<file path="src/rtl/btn_pkg.sv">
// Shared definitions for the button conditioning stage and its consumers:
// button bit positions, BCD counter width and the HOLD/RUN state encoding.
package btn_pkg;

    // Bit positions inside the 4-bit one-shot button bus.
    localparam int BTN_INC = 0;
    localparam int BTN_DEC = 1;
    localparam int BTN_SEL = 2;
    localparam int BTN_RUN = 3;

    // Number of BCD digits in the counter.
    localparam int NUM_DIGITS = 4;

    // Free-running control state.
    typedef enum logic {
        HOLD = 1'b0,
        RUN  = 1'b1
    } run_state_t;

endpackage

</file>
<file path="src/rtl/btn_bcd_counter_digit.sv">
// One decimal digit of the BCD counter. Purely combinational: when enabled
// the digit moves one step up or down and reports a decimal carry/borrow.
// A digit that somehow holds 10..15 is forced back into 0..9 when stepped,
// so only legal BCD values are ever produced.
module bcd_digit_step (
    input  logic [3:0] digit,
    input  logic       en,
    input  logic       down,
    output logic [3:0] next_digit,
    output logic       cout
);

    // Single-digit decimal increment/decrement with carry/borrow out.
    always_comb begin
        next_digit = digit;
        cout       = 1'b0;
        if (en) begin
            if (!down) begin
                if (digit >= 4'd9) begin
                    next_digit = 4'd0;
                    cout       = 1'b1;
                end else begin
                    next_digit = digit + 4'd1;
                end
            end else begin
                if (digit == 4'd0) begin
                    next_digit = 4'd9;
                    cout       = 1'b1;
                end else if (digit > 4'd9) begin
                    next_digit = 4'd9;
                end else begin
                    next_digit = digit - 4'd1;
                end
            end
        end
    end

endmodule

</file>
<file path="src/rtl/btn_bcd_counter.sv">
// Four-digit BCD counter driven by debounced one-shot button pulses.
// Buttons step the selected digit up or down, rotate the step digit and
// toggle a free-running mode that auto-increments every RUN_DIV cycles.
// Everything lives in the cclk domain; all outputs come straight from flops.
module btn_bcd_counter
    import btn_pkg::*;
#(
    parameter int RUN_DIV = 190
) (
    input  logic        cclk,
    input  logic        clr,
    input  logic [3:0]  btn,
    output logic [15:0] bcd,
    output logic [1:0]  digit_sel,
    output logic        running,
    output logic        wrap
);

    // Terminal value of the tick divider.
    localparam logic [15:0] DIV_LAST = 16'(RUN_DIV - 1);

    run_state_t  state_reg;
    logic [15:0] div_reg;
    logic [15:0] div_next;
    logic [15:0] bcd_reg;
    logic [15:0] bcd_next;
    logic [1:0]  sel_reg;
    logic [1:0]  sel_next;
    logic        running_reg;
    logic        wrap_reg;
    logic        wrap_next;

    logic inc_req;
    logic dec_req;
    logic terminal;
    logic leaving_run;
    logic tick_step;
    logic step_en;
    logic step_down;

    // Request decode. Inc and dec together cancel each other. Any button
    // step, or a toggle back into HOLD, swallows a coinciding divider tick;
    // the divider itself still returns to zero on its terminal count.
    always_comb begin
        inc_req     = btn[BTN_INC] & ~btn[BTN_DEC];
        dec_req     = btn[BTN_DEC] & ~btn[BTN_INC];
        terminal    = (state_reg == RUN) && (div_reg == DIV_LAST);
        leaving_run = (state_reg == RUN) && btn[BTN_RUN];
        tick_step   = terminal && !leaving_run && !btn[BTN_INC] && !btn[BTN_DEC];
        step_en     = inc_req | dec_req | tick_step;
        step_down   = dec_req;
    end

    // Digit chain: the selected digit steps on request, each higher digit
    // steps only when the digit below carries or borrows out. Digits below
    // the selected one never see an enable and keep their value.
    genvar gi;
    generate
        for (gi = 0; gi < NUM_DIGITS; gi++) begin : g_digit
            logic       carry_in;
            logic       en;
            logic       cout;
            logic [3:0] nxt;

            if (gi == 0) begin : g_first
                assign carry_in = 1'b0;
            end else begin : g_chain
                assign carry_in = g_digit[gi-1].cout;
            end

            assign en = (step_en && (sel_reg == 2'(gi))) || carry_in;

            bcd_digit_step u_step (
                .digit      (bcd_reg[4*gi +: 4]),
                .en         (en),
                .down       (step_down),
                .next_digit (nxt),
                .cout       (cout)
            );

            assign bcd_next[4*gi +: 4] = nxt;
        end
    endgenerate

    // Wrap, step-digit rotation and divider next-state.
    always_comb begin
        wrap_next = step_en && g_digit[NUM_DIGITS-1].cout;
        sel_next  = btn[BTN_SEL] ? sel_reg + 2'd1 : sel_reg;
        if ((state_reg == RUN) && !btn[BTN_RUN] && !terminal) begin
            div_next = div_reg + 16'd1;
        end else begin
            div_next = 16'd0;
        end
    end

    // HOLD/RUN state machine together with counter and output registers.
    always_ff @(posedge cclk or posedge clr) begin
        if (clr) begin
            state_reg   <= HOLD;
            div_reg     <= 16'd0;
            bcd_reg     <= 16'h0000;
            sel_reg     <= 2'd0;
            running_reg <= 1'b0;
            wrap_reg    <= 1'b0;
        end else begin
            case (state_reg)
                HOLD: begin
                    if (btn[BTN_RUN]) begin
                        state_reg   <= RUN;
                        running_reg <= 1'b1;
                    end
                end
                RUN: begin
                    if (btn[BTN_RUN]) begin
                        state_reg   <= HOLD;
                        running_reg <= 1'b0;
                    end
                end
                default: begin
                    state_reg   <= HOLD;
                    running_reg <= 1'b0;
                end
            endcase
            div_reg  <= div_next;
            bcd_reg  <= bcd_next;
            sel_reg  <= sel_next;
            wrap_reg <= wrap_next;
        end
    end

    assign bcd       = bcd_reg;
    assign digit_sel = sel_reg;
    assign running   = running_reg;
    assign wrap      = wrap_reg;

endmodule

</file>
<file path="config.mk">
export PLATFORM = asap7
export DESIGN_NAME = btn_bcd_counter
export DESIGN_NICKNAME = d
export VERILOG_FILES = /design/src/rtl/btn_pkg.sv /design/src/rtl/btn_bcd_counter_digit.sv /design/src/rtl/btn_bcd_counter.sv
export SDC_FILE = /design/constraint.sdc
export NUM_CORES = 1
export LEC_CHECK = 0
export BUFFER_PORTS_ARGS = -buffer_cell BUFx2_ASAP7_75t_R
export CORE_ASPECT_RATIO = 0.8
export CORE_MARGIN = 1.5
export CORE_UTILIZATION = 54
export CORNER = WC
export CTS_CLUSTER_DIAMETER = 15
export DETAILED_ROUTE_END_ITERATION = 12
export PLACE_DENSITY = 0.9
export SYNTH_ARGS = -nofsm -noshare
export SYNTH_HDL_FRONTEND = slang
export SYNTH_SLANG_ARGS = --single-unit
</file>
<file path="constraint.sdc">
# times in ps, capacitances in fF
create_clock -name cclk -period 570 [get_ports cclk]
set_clock_uncertainty 10 [all_clocks]
set_input_delay 85.5 -clock cclk [delete_from_list [all_inputs] [get_ports cclk]]
set_output_delay 85.5 -clock cclk [all_outputs]
set_load 1 [all_outputs]
</file>
==> Word-level counts from Yosys, hierarchy flattened <==
Index checks and enable logic that the tools add are counted.
{ "word_totals": {"out_inout_bits": 20, "word_cells": 105, "reg_bits": 37, "inputBits": 6} }
{ "op_classes": {"n_lt_le_gt_ge": 8, "muxes": 39, "addsub": 10, "n_eq_ne": 6, "reduce_logical": 26, "bitwise_logic": 7} }
{ "op_table": {"columns": ["cell", "count"], "rows": [
  ["$mux 4", 16],
  ["$mux 1", 20],
  ["$add 16x1->16 const B", 1],
  ["$add 4x1->4 const B", 4],
  ["$eq 16x8->1 const B", 1],
  ["$ge 4x4->1 const B", 4],
  ["$gt 4x4->1 const B", 4],
  ["$logic_not 4->1", 4],
  ["$mux 16", 1],
  ["$sub 4x1->4 const B", 4],
  ["$logic_and 1x1->1", 12],
  ["$logic_not 1->1", 5],
  ["$eq 2x2->1 const B", 2],
  ["$ne 2x2->1 const B", 2],
  ["$pmux 1 s2", 2],
  ["$logic_or 1x1->1", 3],
  ["$not 1->1", 3],
  ["$add 2x1->2 const B", 1],
  ["$and 1x1->1", 2],
  ["$eq 2x1->1 const B", 1],
  ["$logic_not 2->1", 1],
  ["$or 1x1->1", 2],
  ["$reduce_and 2->1", 1]
]} }

==> Longest topological paths before layout <==
Gate-level depths: netlist of run 1.
{ "depth": {"depth_word": 15, "mapped_depth": 9, "depth_no_buf": 7} }

==> Hierarchy <==
A second synthesis of run 1 with hierarchy kept.
{ "hier_totals": {"cells_unflattened": 312, "area_unflattened_um2": 40.022} }
{ "modules_own_cells": {"columns": ["mod", "area_per_inst_um2", "n_inst", "cells_each", "seq_area_each_um2"], "rows": [
  ["btn_bcd_counter", 25.150, 1, 160, 14.026],
  ["bcd_digit_step", 3.718, 4, 38, 0.000]
]} }

==> Worst setup path before layout of run 1 <==
No wires, ideal clock.
{ "synth_timing": {"path_type": "register to register", "startpoint": "register div_reg[0]", "endpoint": "register div_reg[15]", "t_arrival_ps": 557.3, "path_stages_with_launch": 8, "slack_ps": -31.2, "setup_ps": 33.9, "path_buffers": 0, "required_ps": 526.1, "synth_period_minus_slack_ps": 601.2, "path_cell_list": "DFFASRHQNx1 > OR5x1 > OR5x1 > OR4x1 > OR2x2 > OR3x1 > XOR2x2 > AND2x2"} }
{ "synth_between": {"elab_chain_cells": 5, "elab_cells_between_ends": 6, "classes_between": "add/sub: 1; eq/ne: 1; mux: 1; reduce/logical: 3"} }
{ "synth_rtl": {"columns": ["item", "line", "rtl"], "rows": [
  ["from (decl)", "btn_bcd_counter.sv:23", "logic [15:0] div_reg;"],
  ["from (signal assigned)", "btn_bcd_counter.sv:124", "div_reg <= div_next;"],
  ["branches (longest 4 deep; another with $add 16x1->16)", null, null],
  ["$mux 16 (*)", "btn_bcd_counter.sv:89", "if ((state_reg == RUN) && !btn[BTN_RUN] && !terminal) begin"],
  ["net div_next[15]", "btn_bcd_counter.sv:24", "logic [15:0] div_next;"]
]} }
Mark *: on every way through the listed nets, which the timed path passes.
A chain may end at the register's enable or synchronous reset.

==> Worst setup path after layout of run 1 <==
{ "layout_timing": {"startpoint": "register div_reg[4]", "endpoint": "register div_reg[15]"} }
The elaborated chain is that of the path after synthesis.

==> results of run 1 <==
[report_power, final]
part | switching (uW) | leakage (uW) | total, uW | internal (uW)
Clock | 19.6 | 0.0156 | 41.6 | 22.0
Combinational | 79.2 | 0.315 | 159 | 79.4
Sequential | 21.1 | 0.0829 | 92.4 | 71.2
Total | 120 | 0.413 | 293 | 173
[worst paths after layout]
kind	start	end	cells past startpoint
setup / recovery	div_reg[4]	div_reg[15]	7
hold / removal	btn[2]	digit_sel[0]	2
setup reg to reg	div_reg[4]	div_reg[15]	7
hold reg to reg	running	running	2
max in group asynchronous	clr	bcd[12]	2
min in group asynchronous	clr	bcd[4]	2
[cell type report]
cell class	count	area [sq um]	share of cell area
Multi-Input combinational cell	197	20.8	0.479
Tie cell	37	1.62	0.0374
Tap cell	54	1.57	0.0364
Sequential cell	37	14.0	0.324
Timing Repair Buffer	44	3.21	0.0741
Inverter	27	1.20	0.0276
Clock buffer	8	0.919	0.0212
[critical path, delay by kind of cell, from the launching register on]
kind             cells  cell delay (ps)
XOR/XNOR             1               51
flip-flops           1              101
AND/OR/NAND/NOR      6              355
[layer usage]
metal	vias up	track usage	wire (microns)
M7	-	0	0
M6	0	0	0
M5	0	0.0188	20
M4	21	0.0170	89
M3	250	0.131	349
M2	1596	0.169	267
M1	1112	-	-
[per-stage QoR]
step                      cells   util  hold WS [ps]  setup TNS, ps
final                       404  0.640          29.8              0
after detailed placement    396  0.626          96.8              0
after global placement      396  0.626          95.6              0
after global routing        404  0.640          25.1              0
after floorplan             319      -          84.6          -24.9
after CTS                   404  0.640          28.8              0
[cell families (layout without fill, tap and decap cells)]
group | after synthesis | after routing | synth area share
simple gates | 113 | 113 | 0.280
compound gates | 73 | 73 | 0.226
buf+inv | 48 | 79 | 0.0722
flops | 37 | 37 | 0.374
xor+xnor | 11 | 11 | 0.0470
other cells | 1 | 37 | 0.00117
[cells in the final DEF, fill, tap and decap left out, types with 2 or more instances in the layout]
cell | netlist | final
AO32x1 | 6 | 6
OAI21x1 | 4 | 4
BUFx8 | 0 | 2
BUFx2 | 21 | 49
AND2x2 | 15 | 15
AOI21x1 | 8 | 8
OA211x2 | 6 | 6
XOR2x2 | 6 | 6
AND3x1 | 26 | 26
AND5x1 | 4 | 4
OR4x1 | 6 | 6
AO221x1 | 6 | 6
OR5x1 | 5 | 5
NOR2x1 | 7 | 7
INVx1 | 27 | 26
OR2x2 | 7 | 7
OA21x2 | 7 | 7
AO222x2 | 3 | 3
NAND2x1 | 20 | 20
OA22x2 | 2 | 2
OAI22x1 | 3 | 3
DFFASRHQNx1 | 37 | 37
AND4x1 | 10 | 10
OR3x1 | 11 | 11
AO21x1 | 25 | 25
XNOR2x2 | 5 | 5
TIEHIx1 | 1 | 37
==> metrics.md, run 1 <==
| Metric | Value |
|---|---|
| HP Class | input port to register |
| Via/cell ratio | 7.37 |
| Residual DRC | 0 |
| Yosys cell types | 31 |
| H-tree lvl count | 2 |
| ANT cells | 0 |
| Cts hold-fix bufs | 0 |
| Leakage | 0.413 uW |
| Area delta synth->final | 15.3% |
| Die Wd | 12.3 microns |
| Top post-synthesis cells by area | DFFASRHQNx1, AND3x1, AO21x1 |
| # setup viols final | 0 |
| CP Capture Type | register |
| Fmax | 1840 MHz |
| NumNets Final | 355 |
| 1st-iter DRT viols | 125 |
| Most frequent cell after synthesis | DFFASRHQNx1 |
| Post-DRT Antenna Nets | 0 |
| Synth warn | 1 |
| TritonRoute pass-1 iters | 4 |
| Hold Fails Final Rpt | 0 |
| Maximum VDD drop | 2.22 mV |
| Syn avg cell area | 0.133 sq um |
| CP required | 613 ps |
| Sequential area share after synthesis | 0.374 |
| GP Congestion | 0.541 |
| TritonCTS clock tree | built |
| PD cells | 6770 nW/um^2 |
| Setup repair after global routing missed its margin | no |
| Period utilisation layout | 0.954 |
| Most instantiated cells after synthesis | DFFASRHQNx1, INVx1, AND3x1 |
| Setup slack at placement | 32.0 ps |
| FILL cells | 347 |
| Synth Instances | 283 |
| Vias in the first global route | 2663 |
| Longest Clk Path Bufs | 2 |
| Register clock-pin slew on the reported worst setup and hold paths | 54 ps |
| Post-DP Area | 42.4 sq um |
| MaxCap Viol Count | 0 |
| Leading area contributor after synthesis | DFFASRHQNx1 |
| Routed vias | 2979 |
| CP arrival | 586 ps |
| CP peak stage delay | 101 ps |
| HPWL after DPL | 541 microns |
| Clock root buffer | BUFx2 |
| Die area | 129 sq um |
| Gr usage total | 0.0688 |
| Critical Path Source Type | register |
| Share of layout cells above drive strength 1 | 0.303 |
| Total Power | 293 uW |
| Status | finished clean |
| Cell area after synthesis | 37.5 sq um |
| Global-route wire length before repair | 1200 microns |
| Num ports | 26 |
| Initial Util | 0.554 |
| Pin count of the biggest net entering global routing | 38 |
| Num rows | 27 |
| Core ar. | 67.7 sq um |
| Final min period | 544 ps |
| Slowest-stage cell, CP | DFFASRHQNx1 |
| Critical path class | register to register |
| Top FF cell, synth | DFFASRHQNx1 |
| Port-buffer cells | 25 |
| Top cell type's share of synthesized area | 0.374 |
| Num CTS Buffers | 5 |
| Worst slew pin tran | 255 ps |
| Crit-path most repeated cell | OR5x1 |
| Clock latency on the worst-skew pair | 79 ps |
| Post-CTS Setup Bufs | 0 |
| CP Cell Sequence | OR5x1 -> OR5x1 -> OR4x1 -> OR2x2 -> OR3x1 -> XOR2x2 -> AND2x2 |
| Max Slew Vio Count | 0 |
| Clock sink count | 37 |
| PostCTS Resize Cnt | 0 |
| DRT Wirelength | 726 microns |
| Flops & latches, synth | 37 |
| Grt ovf | 0 |
| CP max FO | 4 |
| Ys async rst share | 1.00 |
| Post-route setup slack | 26.4 ps |
| Final instance area | 43.3 sq um |
| Flop2flop setup slack | 26 ps |
| Slew margin rel. | 0.202 |
| DR WL/cell | 1.80 microns |
| Die Height | 10.5 microns |
Power figures use the tool's default switching activity.
==> run 2, diff against run 1 <==
--- a/config.mk
+++ b/config.mk
@@ -7,7 +7,7 @@
 export LEC_CHECK = 0
 export BUFFER_PORTS_ARGS = -buffer_cell BUFx2_ASAP7_75t_R
 export CORE_ASPECT_RATIO = 0.8
-export CORE_MARGIN = 1.5
+export CORE_MARGIN = 1.2
 export CORE_UTILIZATION = 54
 export CORNER = WC
 export CTS_CLUSTER_DIAMETER = 15
==> metrics.md, run 2 (synthesis results as in run 1) <==
| Metric | Value |
|---|---|
| Core ar. | 67.3 sq um (was 67.7 sq um) |
| Clock sink count | 37 (unchanged) |
| Global-route wire length before repair | 1180 microns (was 1200 microns) |
| Crit-path most repeated cell | OR5x1 (unchanged) |
| Slowest-stage cell, CP | DFFASRHQNx1 (unchanged) |
| TritonCTS clock tree | built (unchanged) |
| Placed instance count | 394 (was 396) |
| Longest Clk Path Bufs | 2 (unchanged) |
| Post-CTS Setup Bufs | 0 (unchanged) |
| Slew margin rel. | 0.229 (was 0.202) |
| Vias in the first global route | 2584 (was 2663) |
| HP Class | input port to register (unchanged) |
| Num CTS Buffers | 5 (unchanged) |
| Post-DRT Antenna Nets | 0 (unchanged) |
| Register clock-pin slew on the reported worst setup and hold paths | 56 ps (was 54 ps) |
| CP arrival | 587 ps (was 586 ps) |
| Most frequent cells in the layout | BUFx2, DFFASRHQNx1, TIEHIx1 (unchanged) |
| MaxCap Viol Count | 0 (unchanged) |
| CP Cell Sequence | OR5x1 -> OR5x1 -> OR4x1 -> OR2x2 -> OR3x1 -> XOR2x2 -> AND2x2 (unchanged) |
| NumNets Final | 353 (was 355) |
| H-tree lvl count | 2 (unchanged) |
| Status | finished clean (unchanged) |
| Total Power | 286 uW (was 293 uW) |
| Non-filler cells, final | 402 (was 404) |
| Residual DRC | 0 (unchanged) |
| Clock latency on the worst-skew pair | 82 ps (was 79 ps) |
| Critical Path Source Type | register (unchanged) |
| Share of layout cells above drive strength 1 | 0.299 (was 0.303) |
| Max Slew Vio Count | 0 (unchanged) |
| Die Wd | 11.7 microns (was 12.3 microns) |
| Port-buffer cells | 25 (unchanged) |
| CP peak stage delay | 102 ps (was 101 ps) |
| Hold depth | 2 (unchanged) |
| DRT Wirelength | 713 microns (was 726 microns) |
| Routed vias | 2972 (was 2979) |
| Setup repair after global routing missed its margin | no (unchanged) |
| Grt ovf | 0 (unchanged) |
| Maximum VDD drop | 2.14 mV (was 2.22 mV) |
| Die Height | 9.86 microns (was 10.5 microns) |
| PD cells | 6650 nW/um^2 (was 6770 nW/um^2) |
| Worst slew pin tran | 247 ps (was 255 ps) |
| Num ports | 26 (unchanged) |
| CP Capture Type | register (unchanged) |
| # setup viols final | 0 (unchanged) |
| CP max FO | 4 (unchanged) |
| HPWL after DPL | 520 microns (was 541 microns) |
| Leakage | 0.406 uW (was 0.413 uW) |
| Gr usage total | 0.0760 (was 0.0688) |
| Final min period | 541 ps (was 544 ps) |
| PostCTS Resize Cnt | 0 (unchanged) |
| Worst R2R Path Depth | 7 (unchanged) |
| TritonRoute pass-1 iters | 4 (unchanged) |
| Via/cell ratio | 7.39 (was 7.37) |
| Die area | 116 sq um (was 129 sq um) |
| Pin count of the biggest net entering global routing | 38 (unchanged) |
| DR WL/cell | 1.77 microns (was 1.80 microns) |
| Hold Fails Final Rpt | 0 (unchanged) |
| ANT cells | 0 (unchanged) |
| Critical path class | register to register (unchanged) |
| Area delta synth->final | 14.4% (was 15.3%) |
| CP required | 617 ps (was 613 ps) |
| Most common library cell in the layout ignoring fill and taps | BUFx2 (unchanged) |
| GP Congestion | 0.579 (was 0.541) |
| Cts hold-fix bufs | 0 (unchanged) |
| 1st-iter DRT viols | 142 (was 125) |
| Period utilisation layout | 0.949 (was 0.954) |
| Fmax | 1850 MHz (was 1840 MHz) |
| Clock root buffer | BUFx2 (unchanged) |
| Num rows | 27 (unchanged) |
| Initial Util | 0.558 (was 0.554) |
run 2: changes by cell type in the layout (fill, tap and decap cells not counted), sizes merged:
cell and change:
INV +2, BUF -4
run 2: path summary, 6_finish.rpt:
kind                             from  slack (ps)           end
min                            btn[2]          29  digit_sel[0]
max                        div_reg[4]          29   div_reg[15]
min in group asynchronous         clr          47        bcd[7]
max in group asynchronous         clr         442        bcd[0]
max reg2reg                div_reg[4]          29   div_reg[15]
min reg2reg                   running          97       running
run 2: worst max-delay path: cells and delay by family (launching register included):
kind / cells / cell delay, ps
xor+xnor: 1 / 52
flops: 1 / 102
simple gates: 6 / 355
run 2: per-stage QoR:
step                      hold WS [ps]  utilization  setup WS [ps]  area (sq um)  TNS (ps)
after CTS                         27.2        0.638           29.4          43.0         0
after global placement            95.6        0.627           40.8          42.2         0
after floorplan                   84.6            -          -24.9          39.1     -24.9
after global routing              24.4        0.638           15.5          43.0         0
after detailed placement          98.6        0.627           32.8          42.2         0
final                             29.0        0.638           29.3          43.0         0
run 2: per-layer routing:
metal / track usage / part of all wire / up-vias / wire length (microns)
M1: - / - / 1108 / -
M7: 0 / 0 / - / 0
M3: 0.143 / 0.48 / 263 / 343
M6: 0 / 0 / 0 / 0
M2: 0.190 / 0.36 / 1582 / 256
M4: 0.0188 / 0.13 / 19 / 94
M5: 0.0194 / 0.025 / 0 / 18
run 2: final cells by class:
class | count | area [sq um]
inverter | 27 | 1.20
clock buffer | 6 | 0.569
fill | 369 | 24.4
clock inverter | 2 | 0.146
tap | 54 | 1.57
multi-input combinational | 197 | 20.8
tie | 37 | 1.62
timing repair buffer | 42 | 3.06
sequential | 37 | 14.0
run 2: report_power, final:
group	leakage, uW	switching [uW]	internal (uW)
registers	0.0829	22.1	71.2
clock network	0.0111	21.2	14.0
logic	0.312	78.0	78.8
==> run 3, diff against run 2 <==
--- a/config.mk
+++ b/config.mk
@@ -8,11 +8,11 @@
 export BUFFER_PORTS_ARGS = -buffer_cell BUFx2_ASAP7_75t_R
 export CORE_ASPECT_RATIO = 0.8
 export CORE_MARGIN = 1.2
-export CORE_UTILIZATION = 54
+export CORE_UTILIZATION = 55
 export CORNER = WC
 export CTS_CLUSTER_DIAMETER = 15
 export DETAILED_ROUTE_END_ITERATION = 12
-export PLACE_DENSITY = 0.9
+export PLACE_DENSITY = 0.88
 export SYNTH_ARGS = -nofsm -noshare
 export SYNTH_HDL_FRONTEND = slang
 export SYNTH_SLANG_ARGS = --single-unit
==> constraint.sdc (replaced) <==
# times in ps, capacitances in fF
create_clock -name cclk -period 510 [get_ports cclk]
set_clock_uncertainty 10 [all_clocks]
set_input_delay 76.5 -clock cclk [delete_from_list [all_inputs] [get_ports cclk]]
set_output_delay 76.5 -clock cclk [all_outputs]
set_load 1 [all_outputs]
==> metrics.md, run 3 (synthesis results as in run 1) <==
| Metric | Value |
|---|---|
| Hold Fails Final Rpt | 0 (unchanged) |
| PD cells | 7280 nW/um^2 (was 6650 nW/um^2) |
| NumNets Final | 377 (was 353) |
| Setup slack at placement | -3.20 ps (was 32.8 ps) |
| Worst slew pin tran | 252 ps (was 247 ps) |
| Die Wd | 11.6 microns (was 11.7 microns) |
| Post-DRT Antenna Nets | 0 (unchanged) |
| 1st-iter DRT viols | 117 (was 142) |
| Initial Util | 0.583 (was 0.558) |
| Area of the multi-input gates | 20.8 sq um (about the same) |
| H-tree lvl count | 2 (unchanged) |
| FILL cells | 332 (was 369) |
| Port-buffer cells | 25 (unchanged) |
| TritonCTS clock tree | built (unchanged) |
| Post-DP Area | 44.0 sq um (was 42.2 sq um) |
| Period utilisation layout | 1.02 (was 0.949) |
| CP max FO | 2 (was 4) |
| Num CTS Buffers | 5 (unchanged) |
| Num rows | 26 (was 27) |
| Gr usage total | 0.0785 (was 0.0760) |
| Final Util | 0.695 (was 0.638) |
| HPWL after DPL | 554 microns (was 520 microns) |
| Status | complete, but fails checks (was finished clean) |
| CP Capture Point | div_reg[15] (unchanged) |
| Core ar. | 64.4 sq um (was 67.3 sq um) |
| Most frequent cells in the layout | BUFx2, DFFASRHQNx1, TIEHIx1 (unchanged) |
| Longest Clk Path Bufs | 2 (unchanged) |
| Clock latency on the worst-skew pair | 81 ps (was 82 ps) |
| Clock sink count | 37 (unchanged) |
| Fmax | 1920 MHz (was 1850 MHz) |
| Grt ovf | 0 (unchanged) |
| Worst R2R Path Depth | 7 (unchanged) |
| Setup repair after global routing missed its margin | yes (was no) |
| Failing checks | negative setup slack |
| Worst r2r src | div_reg[2] (was div_reg[4]) |
| ANT cells | 0 (unchanged) |
| Pin count of the biggest net entering global routing | 38 (unchanged) |
| Max Slew Vio Count | 0 (unchanged) |
| CP required | 555 ps (was 617 ps) |
| Most common library cell in the layout ignoring fill and taps | BUFx2 (unchanged) |
| Global-route wire length before repair | 1210 microns (was 1180 microns) |
| Die Height | 9.79 microns (was 9.86 microns) |
| Via/cell ratio | 7.22 (was 7.39) |
| Critical path class | register to register (unchanged) |
| Final min period | 522 ps (was 541 ps) |
| CP Capture Type | register (unchanged) |
| # setup viols final | 1 (was 0) |
| Critical Path Source Type | register (unchanged) |
| Die area | 114 sq um (was 116 sq um) |
| Num ports | 26 (unchanged) |
| Routed vias | 3060 (was 2972) |
| Hold path start | btn[2] (unchanged) |
| Share of layout cells above drive strength 1 | 0.352 (was 0.299) |
| Clock root buffer | BUFx2 (unchanged) |
| Leakage | 0.441 uW (was 0.406 uW) |
| HP Class | input port to register (unchanged) |
| Cts hold-fix bufs | 0 (unchanged) |
| Flop2flop setup slack | -12 ps (was 29 ps) |
| Critical Path Start | div_reg[2] (was div_reg[4]) |
| Slew margin rel. | 0.213 (was 0.229) |
| DR WL/cell | 1.74 microns (was 1.77 microns) |
| Vias in the first global route | 2642 (was 2584) |
| Maximum VDD drop | 2.18 mV (was 2.14 mV) |
| Residual DRC | 0 (unchanged) |
| GP Congestion | 0.579 (about the same) |
| CP arrival | 568 ps (was 587 ps) |
| DRT Wirelength | 736 microns (was 713 microns) |
| Area delta synth->final | 19.2% (was 14.4%) |
| Worst r2r dst | div_reg[15] (unchanged) |
| Register clock-pin slew on the reported worst setup and hold paths | 57 ps (was 56 ps) |
| Post-route setup slack | -12.2 ps (was 29.3 ps) |
| Final instance area | 44.8 sq um (was 43.0 sq um) |
| TritonRoute pass-1 iters | 4 (unchanged) |
| Register Area | 14.0 sq um (unchanged) |
| MaxCap Viol Count | 0 (unchanged) |
-- run 3: power by group --
| part | internal (uW) | switching [uW] |
|---|---|---|
| combinational | 96.5 | 95.7 |
| sequential | 79.6 | 19.6 |
| clock | 11.1 | 23.1 |
| total | 187 | 138 |
-- run 3: worst min-delay path by stage --
| stage | to | slack (ps) | depth (start not counted) |
|---|---|---|---|
| after detailed placement | running | 96 | 2 |
| after CTS | digit_sel[0] | 17 | 2 |
| after global placement | running | 95 | 2 |
| after floorplan | div_reg[0] | 76 | 2 |
| after global routing | digit_sel[0] | 13 | 2 |
| final | digit_sel[0] | 18 | 2 |
-- run 3: worst max-delay path: stages (launching register included) --
cell         delay (ps)
DFFASRHQNx1         101
OR5x1                82
OR5x1                72
OR4x1                64
OR2x2                40
OR3x1                48
XOR2x2               51
AND2x2               28
-- run 3: layer usage --
layer / global-route usage / wire, microns
M2: 0.195 / 267
M3: 0.149 / 351
M4: 0.0182 / 98
M5: 0.0202 / 18
M6: 0 / 0
M7: 0 / 0
-- run 3: repair_timing --
item                       in CTS  in global routing
pin swaps                       0                  4
resized for setup               1                  2
setup endpoints to repair       2                  7
setup buffers                   0                  1
-- run 3: through the flow --
stage	cells	hold slack [ps]	total power [uW]	TNS (ps)
after floorplan	319	75.6	250	-136
after global placement	415	95.1	287	0
after detailed placement	415	95.6	290	-3.20
after CTS	423	16.7	324	-10.5
after global routing	424	13.3	339	-57.4
final	424	18.3	326	-12.2
-- run 3: cell type report --
type	count	area share
multi-input combinational	197	0.466
clock inverter	2	0.00391
clock buffer	6	0.00977
timing repair buffer	66	0.110
tap	52	0.0339
tie	37	0.0362
inverter	27	0.0267
sequential	37	0.313
